## config.mk

```make
export PLATFORM = ihp-sg13g2
export DESIGN_NAME = gene_pruner
export DESIGN_NICKNAME = d
export VERILOG_FILES = /design/src/rtl/gene_pruner.sv
export SDC_FILE = /design/constraint.sdc
export NUM_CORES = 1
export LEC_CHECK = 0
export BUFFER_PORTS_ARGS = -buffer_cell sg13g2_buf_2
export CAP_MARGIN = 20
export CORE_MARGIN = 24
export CORE_UTILIZATION = 55
export DETAILED_ROUTE_END_ITERATION = 8
export PLACE_DENSITY = 0.86
export SYNTH_ARGS = -nofsm -noshare
export SYNTH_HDL_FRONTEND = slang
export SYNTH_SLANG_ARGS = --single-unit
export TNS_END_PERCENT = 5
```

## constraint.sdc

```tcl
create_clock -name clk -period 3.9 [get_ports clk]
set_clock_uncertainty 0.2 [all_clocks]
set_input_delay 1.17 -clock clk [delete_from_list [all_inputs] [get_ports clk]]
set_output_delay 1.17 -clock clk [all_outputs]
set_load 0.02 [all_outputs]
```

## src/rtl/gene_pruner.sv

```systemverilog
// gene_pruner: streams a genome of node and connection genes, drops node genes
// marked for deletion (recording them in an external deleted-node table) and
// connection genes touching a deleted node, and forwards the survivors through
// a 2-entry skid buffer. Optional statistics counters are built only when
// GENE_PRUNER_STATS_EN is defined; otherwise kept_cnt/pruned_cnt read as 0.
module gene_pruner #(
  parameter int DATA_WIDTH = 8,
  parameter int CNT_WIDTH  = 16
) (
  input  logic                  clk,
  input  logic                  rst,
  input  logic                  in_valid,
  output logic                  in_ready,
  input  logic                  in_conn,
  input  logic                  in_delete,
  input  logic [DATA_WIDTH-1:0] in_id1,
  input  logic [DATA_WIDTH-1:0] in_id2,
  input  logic                  in_last,
  output logic                  out_valid,
  input  logic                  out_ready,
  output logic                  out_conn,
  output logic [DATA_WIDTH-1:0] out_id1,
  output logic [DATA_WIDTH-1:0] out_id2,
  output logic                  out_last,
  output logic [DATA_WIDTH-1:0] tbl_id1,
  output logic [DATA_WIDTH-1:0] tbl_id2,
  output logic                  tbl_add,
  output logic                  tbl_clear,
  input  logic                  tbl_match,
  input  logic                  tbl_full,
  output logic                  overflow,
  output logic                  order_err,
  output logic                  done,
  output logic [CNT_WIDTH-1:0]  kept_cnt,
  output logic [CNT_WIDTH-1:0]  pruned_cnt
);

  typedef enum logic [1:0] {IDLE, NODES, CONNS, DONE} state_t;

  typedef struct packed {
    logic                  conn;
    logic [DATA_WIDTH-1:0] id1;
    logic [DATA_WIDTH-1:0] id2;
    logic                  last;
  } gene_t;

  state_t state;

  // evaluation register
  logic                  e_valid, e_conn, e_delete, e_last;
  logic [DATA_WIDTH-1:0] e_id1, e_id2;

  // skid buffer
  gene_t       sb_mem [2];
  logic        wr_ptr, rd_ptr;
  logic [1:0]  sb_cnt;

  logic ord_viol, node_drop, drop, slot_free, move, push, pop;

  // A node gene seen after connections have started is an ordering error and
  // is passed through untouched.
  assign ord_viol  = !e_conn && (state == CONNS);
  assign node_drop = !e_conn && e_delete && !ord_viol && !tbl_full && !tbl_match;
  assign drop      = e_conn ? tbl_match : node_drop;
  assign pop       = out_valid && out_ready;
  assign slot_free = (sb_cnt != 2'd2) || pop;
  // No evaluation during DONE: the table is being cleared that cycle, so a
  // waiting first gene of the next genome must not see stale entries.
  assign move      = e_valid && (state != DONE) && (drop || slot_free);
  assign push      = move && !drop;
  assign in_ready  = !e_valid || move;

  assign tbl_id1 = e_id1;
  assign tbl_id2 = e_conn ? e_id2 : e_id1;
  assign tbl_add = move && node_drop;

  assign out_valid = (sb_cnt != 2'd0);
  assign out_conn  = sb_mem[rd_ptr].conn;
  assign out_id1   = sb_mem[rd_ptr].id1;
  assign out_id2   = sb_mem[rd_ptr].id2;
  assign out_last  = sb_mem[rd_ptr].last;

  // Load the next gene into E whenever it is empty or its gene leaves.
  always_ff @(posedge clk or posedge rst) begin
    if (rst) begin
      e_valid  <= 1'b0;
      e_conn   <= 1'b0;
      e_delete <= 1'b0;
      e_last   <= 1'b0;
      e_id1    <= '0;
      e_id2    <= '0;
    end else if (in_ready) begin
      e_valid  <= in_valid;
      e_conn   <= in_conn;
      e_delete <= in_delete;
      e_last   <= in_last;
      e_id1    <= in_id1;
      e_id2    <= in_id2;
    end
  end

  // Skid buffer storage; entries are only read while counted valid.
  always_ff @(posedge clk) begin
    if (push) sb_mem[wr_ptr] <= '{conn: e_conn, id1: e_id1, id2: e_id2, last: e_last};
  end

  // Skid buffer pointers and occupancy.
  always_ff @(posedge clk or posedge rst) begin
    if (rst) begin
      wr_ptr <= 1'b0;
      rd_ptr <= 1'b0;
      sb_cnt <= 2'd0;
    end else begin
      if (push) wr_ptr <= ~wr_ptr;
      if (pop)  rd_ptr <= ~rd_ptr;
      sb_cnt <= sb_cnt + {1'b0, push} - {1'b0, pop};
    end
  end

  // Genome phase tracking, end-of-genome pulses and sticky error flags.
  always_ff @(posedge clk or posedge rst) begin
    if (rst) begin
      state     <= IDLE;
      done      <= 1'b0;
      tbl_clear <= 1'b1;
      overflow  <= 1'b0;
      order_err <= 1'b0;
    end else begin
      done      <= 1'b0;
      tbl_clear <= 1'b0;
      case (state)
        DONE: state <= IDLE;
        default: begin
          if (move) begin
            if (e_last) begin
              state     <= DONE;
              done      <= 1'b1;
              tbl_clear <= 1'b1;
            end else if (e_conn) begin
              state <= CONNS;
            end else if (state == IDLE) begin
              state <= NODES;
            end
          end
        end
      endcase
      if (move && ord_viol) order_err <= 1'b1;
      if (move && !e_conn && e_delete && !ord_viol && tbl_full && !tbl_match)
        overflow <= 1'b1;
    end
  end

`ifdef GENE_PRUNER_STATS_EN
  logic [CNT_WIDTH-1:0] kept_q, pruned_q;
  assign kept_cnt   = kept_q;
  assign pruned_cnt = pruned_q;

  // Saturating per-genome statistics, cleared along with the table.
  always_ff @(posedge clk or posedge rst) begin
    if (rst) begin
      kept_q   <= '0;
      pruned_q <= '0;
    end else if (tbl_clear) begin
      kept_q   <= '0;
      pruned_q <= '0;
    end else begin
      if (push && (kept_q != '1)) kept_q <= kept_q + CNT_WIDTH'(1);
      if (move && drop && (pruned_q != '1)) pruned_q <= pruned_q + CNT_WIDTH'(1);
    end
  end
`else
  assign kept_cnt   = '0;
  assign pruned_cnt = '0;
`endif

endmodule

```

# Word level (Yosys, flattened, before mapping)

Memories as Yosys holds them, arrays and structs flattened.
Cells that the tools add are included.
Widths: inputs -> output; s select.

Equality and inequality tests: 4
Add/sub/neg operators: 2
Reductions and logical operators: 30
Bitwise gates (word level): 2
Multiplexer cells: 12

Operators with widths:

| kind               | number |
|---|---|
| $logic_and 1x1->1  | 16 |
| $mux 2             | 5 |
| $mux 8             | 1 |
| $logic_not 1->1    | 6 |
| $mux 1             | 6 |
| $eq 2x2->1 const B | 2 |
| $ne 2x2->1 const B | 2 |
| $reduce_bool 2->1  | 2 |
| $reduce_bool 4->1  | 1 |
| $logic_or 1x1->1   | 3 |
| $add 2x1->2        | 1 |
| $logic_not 2->1    | 1 |
| $not 1->1          | 2 |
| $reduce_and 2->1   | 1 |
| $sub 2x1->2        | 1 |

Logic and storage cells: 65
Register bits after elaboration: 30
Bits in writable memories: 36
Input bits: 25
Memories: 1
Output and inout bits: 73

Memory list:

| name   | words | bits a word | read ports | clocked after memory_dff | write ports | RTL line | source |
|---|---|---|---|---|---|---|---|
| sb_mem | 2     | 18          | 1          | 0                        | 1           | 54       | `gene_t sb_mem [2];` |

# Depth between registers and ports, before layout

Gate-level depths: netlist of run 1.

Word-level depth: 14
Mapped depth: 8
Gate-level depth less buffers: 5

# Least setup slack after synthesis of run 1

Ideal clock, no wire load.

Path type: input-to-output
Start point: input out_ready
End point: output in_ready
Setup slack: 0.828 ns
Path buffers: 1
Data required time: 2.530 ns
Data arrival time: 1.702 ns
Stages on the path: 5
Path through: inv_1 > nand3_1 > o21ai_1 > nand2_1 > buf_4

Longest elaborated chain between the ends: 5

RTL lines:

| what               | RTL line | source |
|---|---|---|
| start: declaration | 20       | `input logic out_ready,` |
| $logic_and 1x1->1  | 65       | `assign pop = out_valid && out_ready;` |
| $logic_or 1x1->1   | 66       | `assign slot_free = (sb_cnt != 2'd2) \|\| pop;` |
| $logic_or 1x1->1   | 69       | `assign move = e_valid && (state != DONE) && (drop \|\| slot_free);` |
| $logic_and 1x1->1  | 69       |  |
| $logic_or 1x1->1   | 71       | `assign in_ready = !e_valid \|\| move;` |
| end: declaration   | 13       | `output logic in_ready,` |

Every way passes these cells.

# Worst setup path in the final report of run 1

Same ends and word-level chain as after synthesis.

==> results.md, run 1 <==
* Routability Congestion at 0.542
* Fraction of layout cells with a size suffix above 1 at 0.232
* Number of antenna-violating nets in the routed design at 0
* GRT Total Usage at 0.0688
* Number of hold buffers added after cts at 0
* I/O pin cnt at 98
* Top-count cell post-synth: mux2_1
* Die footprint at 0.0224 mm2
* Number of detailed-route iterations in the first pass at 4
* Biggest area consumer among synthesized cells: dfrbpq_1
* Largest family of logic cells by synthesized area: multiplexers
* Leakage at 238 nW
* Total of max-cap violations at 0
* Clock Latency Late Sink at 330 ps
* Longest Clk Path Bufs at 2
* Leading post-synthesis cells by cell area: dfrbpq_1 (57%), mux2_1 (26%), buf_1 (4.5%)
* Startpoint types: input pin
* Routed wire length at 10700 um
* Mux cell area share after synthesis at 0.259
* Slew margin rel. at 0.887
* Slowest CP cell: nand3_1
* Status: finished, violations left
* Syn avg cell area at 22.9 um2
* Crit-path max FO at 7
* Nets@finish at 396
* Seq/Total Area, Yosys at 0.569
* # rows at 26
* Post-CTS Setup Inserts at 0
* Initial Utilization at 0.571
* Reg clk slew, reported paths at 30 ps
* Crit path arrival time at 1810 ps
* Chip Height at 150 um
* DRT iter0 DRCs at 165
* Power per Cell Area at 402 mW/mm2
* Cts bufs inserted at 17
* Detailed placement HPWL at 8520 um
* Max-slew violations at 0
* Setup Crit Path Kind: input pin to output port
* Fin crit period at 3180 ps
* Worst Hold Margin at 89.1 ps
* Top Usage Layer GRT: Metal2
* Stages on worst setup path at 6
* Fmax at 314 MHz
* Final Hold Viols at 0
* Syn. warnings at 1
* TAP cells at 0
* Failing checks: fanout limit
* Area share of the largest cell type after synthesis at 0.569
* Number of remaining DRC errors at 0
* Root buf cell: buf_4
* Inserted Diodes at 0
* WP buf/inv at 3
* Vias in the first global route at 2250
* Metal3 usage at 0.112
* Hold Crit Depth at 1
* Measured slew at the worst slew-check pin at 283 ps
* Core Box Area at 0.00995 mm2
* Crit-path max cell delay at 140 ps
* Quantity of gates resized following cts at 0
* First-pass GRT wire length at 16200 um
* Clk sink count at 66
* Final worst-path cycle share at 0.816
* Fin Setup TNS at 0 ps
* Top_reg_cell synth: dfrbpq_1
* Total gr overflow at 0
* CP most frequent cell: buf_2
* Critical Path End Type: output port
* Via count at 2025
* Area grow syn2layout at 21.1%
* Xor/xnor share of the synthesized area at 0.00255
* Simple-gate portion of the synthesized area at 0.0578
* Power Total at 2.77 mW
* Vias per cell at 5.29
* R2R depth at 9
* Synth top cells by count: mux2_1 (81), dfrbpq_1 (66), buf_1 (35)
* Metal2 Use GR at 0.170
* Area fraction in compound gates after synthesis at 0.0217
* Worst Hold Class: flip-flop to flip-flop
* Mapped Cells at 248
* Mapped Area at 0.00568 mm2
* Unrepaired setup endpoints after global routing: false
* VDD IR max at 4.12 mV
* CP Cell Sequence: buf_2 > inv_1 > nand3_1 > o21ai_1 > nand2_1 > buf_2
* Yosys reg bits at 66
* Unique masters post-synth at 29
* CTS tree: done
* Die X at 150 um
* Endpoints failing setup at 0
* H-tree level count at 4
* Metal4 GRT Util at 0
* Pin count of the biggest net entering global routing at 17
* Initial antenna violation count at 0
* Max-fanout violation count at 1
* Routed wire length per instance at 27.9 um
* Worst Path Required at 2530 ps
* Port buffer count at 65
* Delay-heaviest family, CP: buffers and inverters
[layout make-up]
| cell class | instances | area, um2 |
|---|---|---|
| Sequential cell | 66 | 3230 |
| Multi-Input combinational cell | 128 | 1940 |
| Fill cell | 452 | 3070 |
| Tie cell | 68 | 494 |
| Timing Repair Buffer | 80 | 699 |
| Clock inverter | 14 | 76.2 |
| Inverter | 10 | 54.4 |
| Clock buffer | 17 | 392 |
[sequential cells by signal, indices dropped and copies added, names as in the netlist, 2 cells and up]
signal and flops:
sb_mem 36, state 2, tbl_id1 8, sb_cnt 2, e_id2 8
[stage by stage]
stage	setup WS [ps]	util	area [um2]	std cells
after global routing	590	0.692	6880	383
after global placement	732	0.645	6420	352
after floorplan	828	-	6160	314
final	717	0.692	6880	383
after detailed placement	712	0.645	6420	352
after CTS	706	0.692	6880	383
[routing by layer]
layer | wire length, um | vias to the layer above
Metal1 | - | 1064
Metal2 | 5480 | 917
Metal3 | 4900 | 44
Metal4 | 300 | 0
Metal5 | 0 | -
[logic make-up (layout without fill, tap and decap cells)]
kind of cell / count (synthesis) / after routing
AO/OA/AOI/OAI: 12 / 12
XOR/XNOR: 1 / 1
buffers and inverters: 52 / 121
flip-flops: 66 / 66
multiplexers: 81 / 81
other: 2 / 68
AND/OR/NAND/NOR: 34 / 34
[worst paths after layout]
| check | startpoint | endpoint | slack, ps |
|---|---|---|---|
| worst max-delay path | out_ready | in_ready | 720 |
| worst min-delay path | overflow$_DFFE_PP0P_ | overflow$_DFFE_PP0P_ | 90 |
| worst max register to register | e_conn$_DFFE_PP0P_ | tbl_id1[0]$_DFFE_PP0P_ | 1880 |
| worst min register to register | overflow$_DFFE_PP0P_ | overflow$_DFFE_PP0P_ | 90 |
| max in group asynchronous | rst | tbl_id1[1]$_DFFE_PP0P_ | 1810 |
| min in group asynchronous | rst | e_id2[7]$_DFFE_PP0P_ | 910 |
[where the power goes]
part	total (mW)	switching [mW]	internal, mW
sequential	1.41	0.120	1.29
combinational	0.847	0.401	0.446
clock	0.511	0.191	0.319
total	2.77	0.712	2.06
[placed cells by master, fill, tap and decap left out, types with 6 or more instances in the layout]
master,synthesis,final
mux2_1,81,81
dfrbpq_1,66,66
buf_2,0,65
tiehi,1,36
tielo,1,32
inv_1,10,24
buf_8,3,16
buf_1,35,15
nand2_1,6,6
o21ai_1,6,6
nor2_1,6,6
[worst register-to-register path: stages (launching register included)]
cell and delay [ps]:
dfrbpq_1 210, buf_1 150, nor2_2 90, and4_2 210
o21ai_1 90, nand2_1 60, buf_1 200, buf_1 220
buf_1 260, mux2_1 220
(Power assumes the default switching activity.)
==> run 2: changes to the inputs <==
ABC_AREA = 1   (was default)
CORE_UTILIZATION = 53   (was 55)
PLACE_DENSITY = 0.83   (was 0.86)
clock period = 3 ns   (was 3.9 ns; I/O delays follow)
==> run 2 against run 1 <==
The run still ends with fanout limit unresolved. Sequential power up 38%. Wire length up 7.9%. Final cell count up 26%. Cell area up 2.5%. Clock-buffer cell count unchanged. Via count up 22%. Die area up 4.3%. Synthesized area up 2.5%. Hold slack worse by 4.9 ps. Clock power up 31%. Register-to-register slack worse by 760 ps. Sequential share of layout area down 1.1 points. Critical endpoint unchanged.
==> results.md, run 2 <==
* DRT iter0 DRCs at 148
* Top_reg_cell synth: dfrbpq_1
* Cts bufs inserted at 17
* Fraction of layout cells with a size suffix above 1 at 0.221
* GRT Total Usage at 0.0701
* Switching part of the total at 0.322
* Slowest CP cell: nor3_2
* Die footprint at 0.0234 mm2
* Int Pwr at 2.76 mW
* Chip Height at 153 um
* Number of hold buffers added after cts at 0
* Simple-gate portion of the synthesized area at 0.148
* Syn avg cell area at 16.9 um2
* Power Total at 4.07 mW
* Crit-path max cell delay at 120 ps
* CP Cell Sequence: buf_2 > nor3_2 > nand2_2 > nor2_2 > nor2b_2 > nand2_2 > nand2_2 > nor2_2 > nor2_2 > inv_1 > buf_2
* Endpoints failing setup at 0
* Gate power share at 0.357
* Startpoint types: input pin
* Leading post-synthesis cells by cell area: dfrbpq_1 (55%), nand2_1 (7.7%), o21ai_1 (7.2%)
* Detailed placement HPWL at 9480 um
* Root buf cell: buf_4
* Mux cell area share after synthesis at 0.0561
* Setup Crit Path Kind: input pin to output port
* Syn. warnings at 1
* Worst Path Required at 1900 ps
* Flip-flop and latch area at 0.00323 mm2
* Fin Setup TNS at 0 ps
* Mapped Area at 0.00583 mm2
* TAP cells at 0
* Nets@finish at 497
* Routability Congestion at 0.545
* Dpl ws at 145 ps
* Clock power share at 0.165
* Initial antenna violation count at 0
* Critical Path End Type: output port
* Power per Cell Area at 576 mW/mm2
* Post-Layout Cell Count at 484
* Fin crit period at 2860 ps
* Max-slew violations at 0
* Routed Metal2 length at 6210 um
* Multi-input logic area at 0.00190 mm2
* Top-count cell post-synth: dfrbpq_1
* Biggest area consumer among synthesized cells: dfrbpq_1
* Routed wire length at 11500 um
* Initial Utilization at 0.546
* Area grow syn2layout at 21.1%
* Die X at 153 um
* Crit-path max FO at 8
* Xor/xnor share of the synthesized area at 0.00498
* Placed Cells at 453
* Vias per cell at 5.09
* Reg clk slew, reported paths at 30 ps
* Via count at 2465
* Clock Latency Late Sink at 330 ps
* Area share of the largest cell type after synthesis at 0.555
* Sw power at 1.31 mW
* Clk sink count at 66
* Commonest non-fill, non-tap cells in the layout: buf_2 (67), dfrbpq_1 (66), nand2_1 (62)
* Final Hold Viols at 0
* Synth top cells by count: dfrbpq_1 (66), nand2_1 (62), o21ai_1 (46)
* VDD IR max at 6.25 mV
* Fmax at 350 MHz
* Max-fanout violation count at 1
* Total gr overflow at 0
* I/O pin cnt at 98
* Final instance area at 0.00705 mm2
* Setup ws final at 144 ps
* CTS tree: done
* Crit path arrival time at 1760 ps
* Reg power frac at 0.478
* H-tree level count at 4
* Metal4 WL at 215 um
* Number of antenna-violating nets in the routed design at 0
* Inserted Diodes at 0
* Unrepaired setup endpoints after global routing: false
* Post-CTS Setup Inserts at 0
* Core Box Area at 0.0107 mm2
* Seq/Total Area, Yosys at 0.555
* Leakage at 261 nW
* Number of remaining DRC errors at 0
* # rows at 27
* Yosys reg bits at 66
* Total of max-cap violations at 0
* Area fraction in compound gates after synthesis at 0.117
* Measured slew at the worst slew-check pin at 258 ps
* Longest Clk Path Bufs at 2
* Final worst-path cycle share at 0.952
* Most flops, register: sb_mem
* Status: finished, violations left
* Slew margin rel. at 0.897
* Largest family of logic cells by synthesized area: simple AND/OR/NAND/NOR gates
* Routed wire length per instance at 23.8 um
* DR WL Metal3 at 5100 um
* Quantity of gates resized following cts at 0
* Dpl cell area at 0.00659 mm2
* Mapped Cells at 345
* Port buffer count at 65
* Vias in the first global route at 2641
* Number of detailed-route iterations in the first pass at 4
* Most common cell after layout, fill and taps aside: buf_2
* Unique masters post-synth at 26
* Failing checks: fanout limit
* First-pass GRT wire length at 18000 um
* Fill count at 570
* Worst Hold Class: flip-flop to flip-flop
* Max reg flops at 36
* Pin count of the biggest net entering global routing at 17
==> run 2: changes by cell type after synthesis, sizes merged, moves of 6 or more <==
cell,change
o21ai,+40
nor2,+20
buf,+6
a21oi,+19
nand2,+60
mux2,-63
inv,+23
==> run 2: final cells by class <==
| cell class | instances | area share |
|---|---|---|
| flip-flops and latches | 66 | 0.458 |
| multi-input cells | 196 | 0.270 |
| repair buffers | 90 | 0.110 |
| tie cells | 68 | 0.0700 |
| clock buffers | 17 | 0.0556 |
| inverters | 33 | 0.0260 |
| clock inverters | 14 | 0.0108 |
==> run 2: power by group through the flow <==
stage	clock network [mW]	registers [mW]	logic (mW)
floorplan	0	1.94	1.04
detailed placement	0	1.96	1.47
global route	0.728	1.98	1.62
global placement	0	1.94	1.42
finish	0.671	1.95	1.45
CTS	0.685	1.95	1.47
==> run 2: cell families (layout without fill, tap and decap cells) <==
family,after synthesis,in the layout
AO/OA/AOI/OAI,69,69
XOR/XNOR,2,2
buffers and inverters,81,154
flip-flops,66,66
multiplexers,18,18
other,2,68
AND/OR/NAND/NOR,107,107
==> run 2: metrics by stage <==
| stage | hold slack [ps] | utilization |
|---|---|---|
| 2_1_floorplan | 66.4 | - |
| 3_3_place_gp | 76.8 | 0.617 |
| 3_5_place_dp | 75.7 | 0.617 |
| 4_1_cts | 85.2 | 0.661 |
| 5_1_grt | 103 | 0.661 |
| 6_report | 84.1 | 0.661 |
==> run 2: layer usage <==
layer / up-vias / global-route usage / part of all wire
Metal1: 1324 / - / -
Metal2: 1102 / 0.178 / 0.54
Metal3: 39 / 0.110 / 0.44
Metal4: 0 / 0 / 0.019
Metal5: - / 0 / 0
==> run 2: path summary, 6_finish.rpt <==
check / start / endpoint / slack (ps) / cells after the start
worst max register to register: state[1]$_DFFE_PP0P_ / tbl_id1[2]$_DFFE_PP0P_ / 1120 / 13
min in group asynchronous: rst / e_id2[7]$_DFFE_PP0P_ / 810 / 3
worst max-delay path: tbl_match / in_ready / 140 / 11
worst min register to register: overflow$_DFFE_PP0P_ / overflow$_DFFE_PP0P_ / 80 / 1
worst min-delay path: overflow$_DFFE_PP0P_ / overflow$_DFFE_PP0P_ / 80 / 1
max in group asynchronous: rst / tbl_id1[3]$_DFFE_PP0P_ / 1470 / 4
==> run 2: worst max-delay path: cells and delay by family <==
| family | cells | cell delay [ps] |
|---|---|---|
| buffers and inverters | 3 | 230 |
| and+or+nand+nor | 8 | 630 |
==> run 3: changes to the inputs <==
CELL_PAD_IN_SITES_DETAIL_PLACEMENT = 1   (was default)
CELL_PAD_IN_SITES_GLOBAL_PLACEMENT = 2   (was default)
CORE_UTILIZATION = 34   (was 53)
PLACE_DENSITY = 0.82   (was 0.83)
==> run 3 against run 2 <==
Final cell count is the same. First-iteration DRC count is 41% lower. Register-to-register slack got worse by 50 ps. Clock power increased by 1%. Non-clock buffer count unchanged. Largest cell class unchanged. Clock-buffer cell count unchanged. Critical endpoint is now tbl_add. Critical path type unchanged. Sequential share of layout area hardly changed. Flip-flop and latch count stayed put. The run still ends with fanout limit unresolved.
==> results.md, run 3 (synthesis gave the netlist of run 2 again) <==
* Status: finished, violations left
* Failing checks: fanout limit
* Slew margin rel. at 0.872
* Number of detailed-route iterations in the first pass at 4
* Detailed placement HPWL at 10400 um
* # rows at 33
* Power per Cell Area at 580 mW/mm2
* Dpl ws at 160 ps
* Most flops, register: sb_mem
* Setup Crit Path Kind: input pin to output port
* Reg clk slew, reported paths at 30 ps
* Worst Hold Class: flip-flop to flip-flop
* Die footprint at 0.0320 mm2
* Max-slew violations at 0
* Endpoints failing setup at 0
* Longest Clk Path Bufs at 2
* Chip Height at 179 um
* Final Hold Viols at 0
* Worst Path Required at 1900 ps
* Max-fanout violation count at 1
* Fin crit period at 2840 ps
* DRT iter0 DRCs at 87
* Startpoint types: input pin
* Total gr overflow at 0
* Setup ws final at 162 ps
* Initial antenna violation count at 0
* Clk sink count at 66
* R2R depth at 13
* Commonest non-fill, non-tap cells in the layout: dfrbpq_1 (66), buf_2 (66), nand2_1 (62)
* Cts bufs inserted at 17
* Number of remaining DRC errors at 0
* Unrepaired setup endpoints after global routing: false
* Number of hold buffers added after cts at 0
* Reg-to-reg slack, setup at 1070 ps
* Routed wire length per instance at 26.8 um
* Port buffer count at 65
* Routability Congestion at 0.508
* Crit-path max FO at 4
* Die X at 179 um
* VDD IR max at 9.09 mV
* Inserted Diodes at 0
* Dpl cell area at 0.00658 mm2
* Post-CTS Setup Inserts at 0
* Measured slew at the worst slew-check pin at 321 ps
* TAP cells at 0
* Routed wire length at 13000 um
* Crit path arrival time at 1740 ps
* Final worst-path cycle share at 0.946
* Initial Utilization at 0.358
* Fraction of layout cells with a size suffix above 1 at 0.219
* Quantity of gates resized following cts at 0
* Number of antenna-violating nets in the routed design at 0
* Area grow syn2layout at 21.1%
* Pin count of the biggest net entering global routing at 17
* Clock Latency Late Sink at 330 ps
* Fmax at 352 MHz
* Power Total at 4.09 mW
* Via count at 2410
* Max reg flops at 36
* Final instance area at 0.00705 mm2
* Worst setup path endpoint: tbl_add
* Nets@finish at 497
* Vias in the first global route at 2718
* CP Launch Point: tbl_match
* Vias per cell at 4.98
* Reg-to-Reg Start: e_conn$_DFFE_PP0P_
* Fin Setup TNS at 0 ps
* Root buf cell: buf_4
* Core Box Area at 0.0163 mm2
* GRT Total Usage at 0.0562
* I/O pin cnt at 98
* Leakage at 571 nW
* R2R Path End: tbl_id1[5]$_DFFE_PP0P_
* First-pass GRT wire length at 19400 um
* CTS tree: done
* Total of max-cap violations at 0
* H-tree level count at 4
* Critical Path End Type: output port
==> run 3: layer usage <==
metal | track usage | vias to the layer above | routed length [um]
Metal1 | - | 1321 | -
Metal2 | 0.140 | 1085 | 7130
Metal3 | 0.0902 | 4 | 5810
Metal4 | 0 | 0 | 8
Metal5 | 0 | - | 0
==> run 3: layout make-up <==
class | instances | area (um2)
clock buffers | 17 | 392
multi-input cells | 196 | 1900
repair buffers | 90 | 773
clock inverters | 14 | 76.2
fillers | 1167 | 9230
inverters | 33 | 183
flip-flops and latches | 66 | 3230
tie cells | 68 | 494
==> run 3: report_power, final <==
group	switching, mW	total [mW]	internal (mW)
combinational	0.910	1.46	0.546
sequential	0.161	1.95	1.79
clock	0.262	0.678	0.415
total	1.33	4.09	2.75
==> run 3: worst max-delay path: stages <==
cell and delay, ps:
buf_2 60, nor3_2 110, nand2_2 70, nor2_2 60, nor2b_2 50, nand2_2 40
nand2_2 90, nor2_2 100, inv_1 70, nor2_1 60, buf_2 110
==> run 3: through the flow <==
step | utilization | hold slack (ps) | instances
after floorplan | - | 66.4 | 411
after global placement | 0.404 | 77.6 | 453
after detailed placement | 0.404 | 78.6 | 453
after CTS | 0.433 | 90.4 | 484
after global routing | 0.433 | 104 | 484
final | 0.433 | 87.1 | 484
==> run 3: how the worst min path moves through the flow <==
stage	start	end	slack (ps)	cells past startpoint
5_1_grt	overflow$_DFFE_PP0P_	overflow$_DFFE_PP0P_	100	1
3_3_place_gp	sb_mem[0][10]$_DFFE_PP_	sb_mem[0][10]$_DFFE_PP_	80	2
6_report	sb_mem[0][0]$_DFFE_PP_	sb_mem[0][0]$_DFFE_PP_	90	2
2_1_floorplan	sb_mem[0][17]$_DFFE_PP_	sb_mem[0][17]$_DFFE_PP_	70	2
3_5_place_dp	overflow$_DFFE_PP0P_	overflow$_DFFE_PP0P_	80	1
4_1_cts	overflow$_DFFE_PP0P_	overflow$_DFFE_PP0P_	90	1
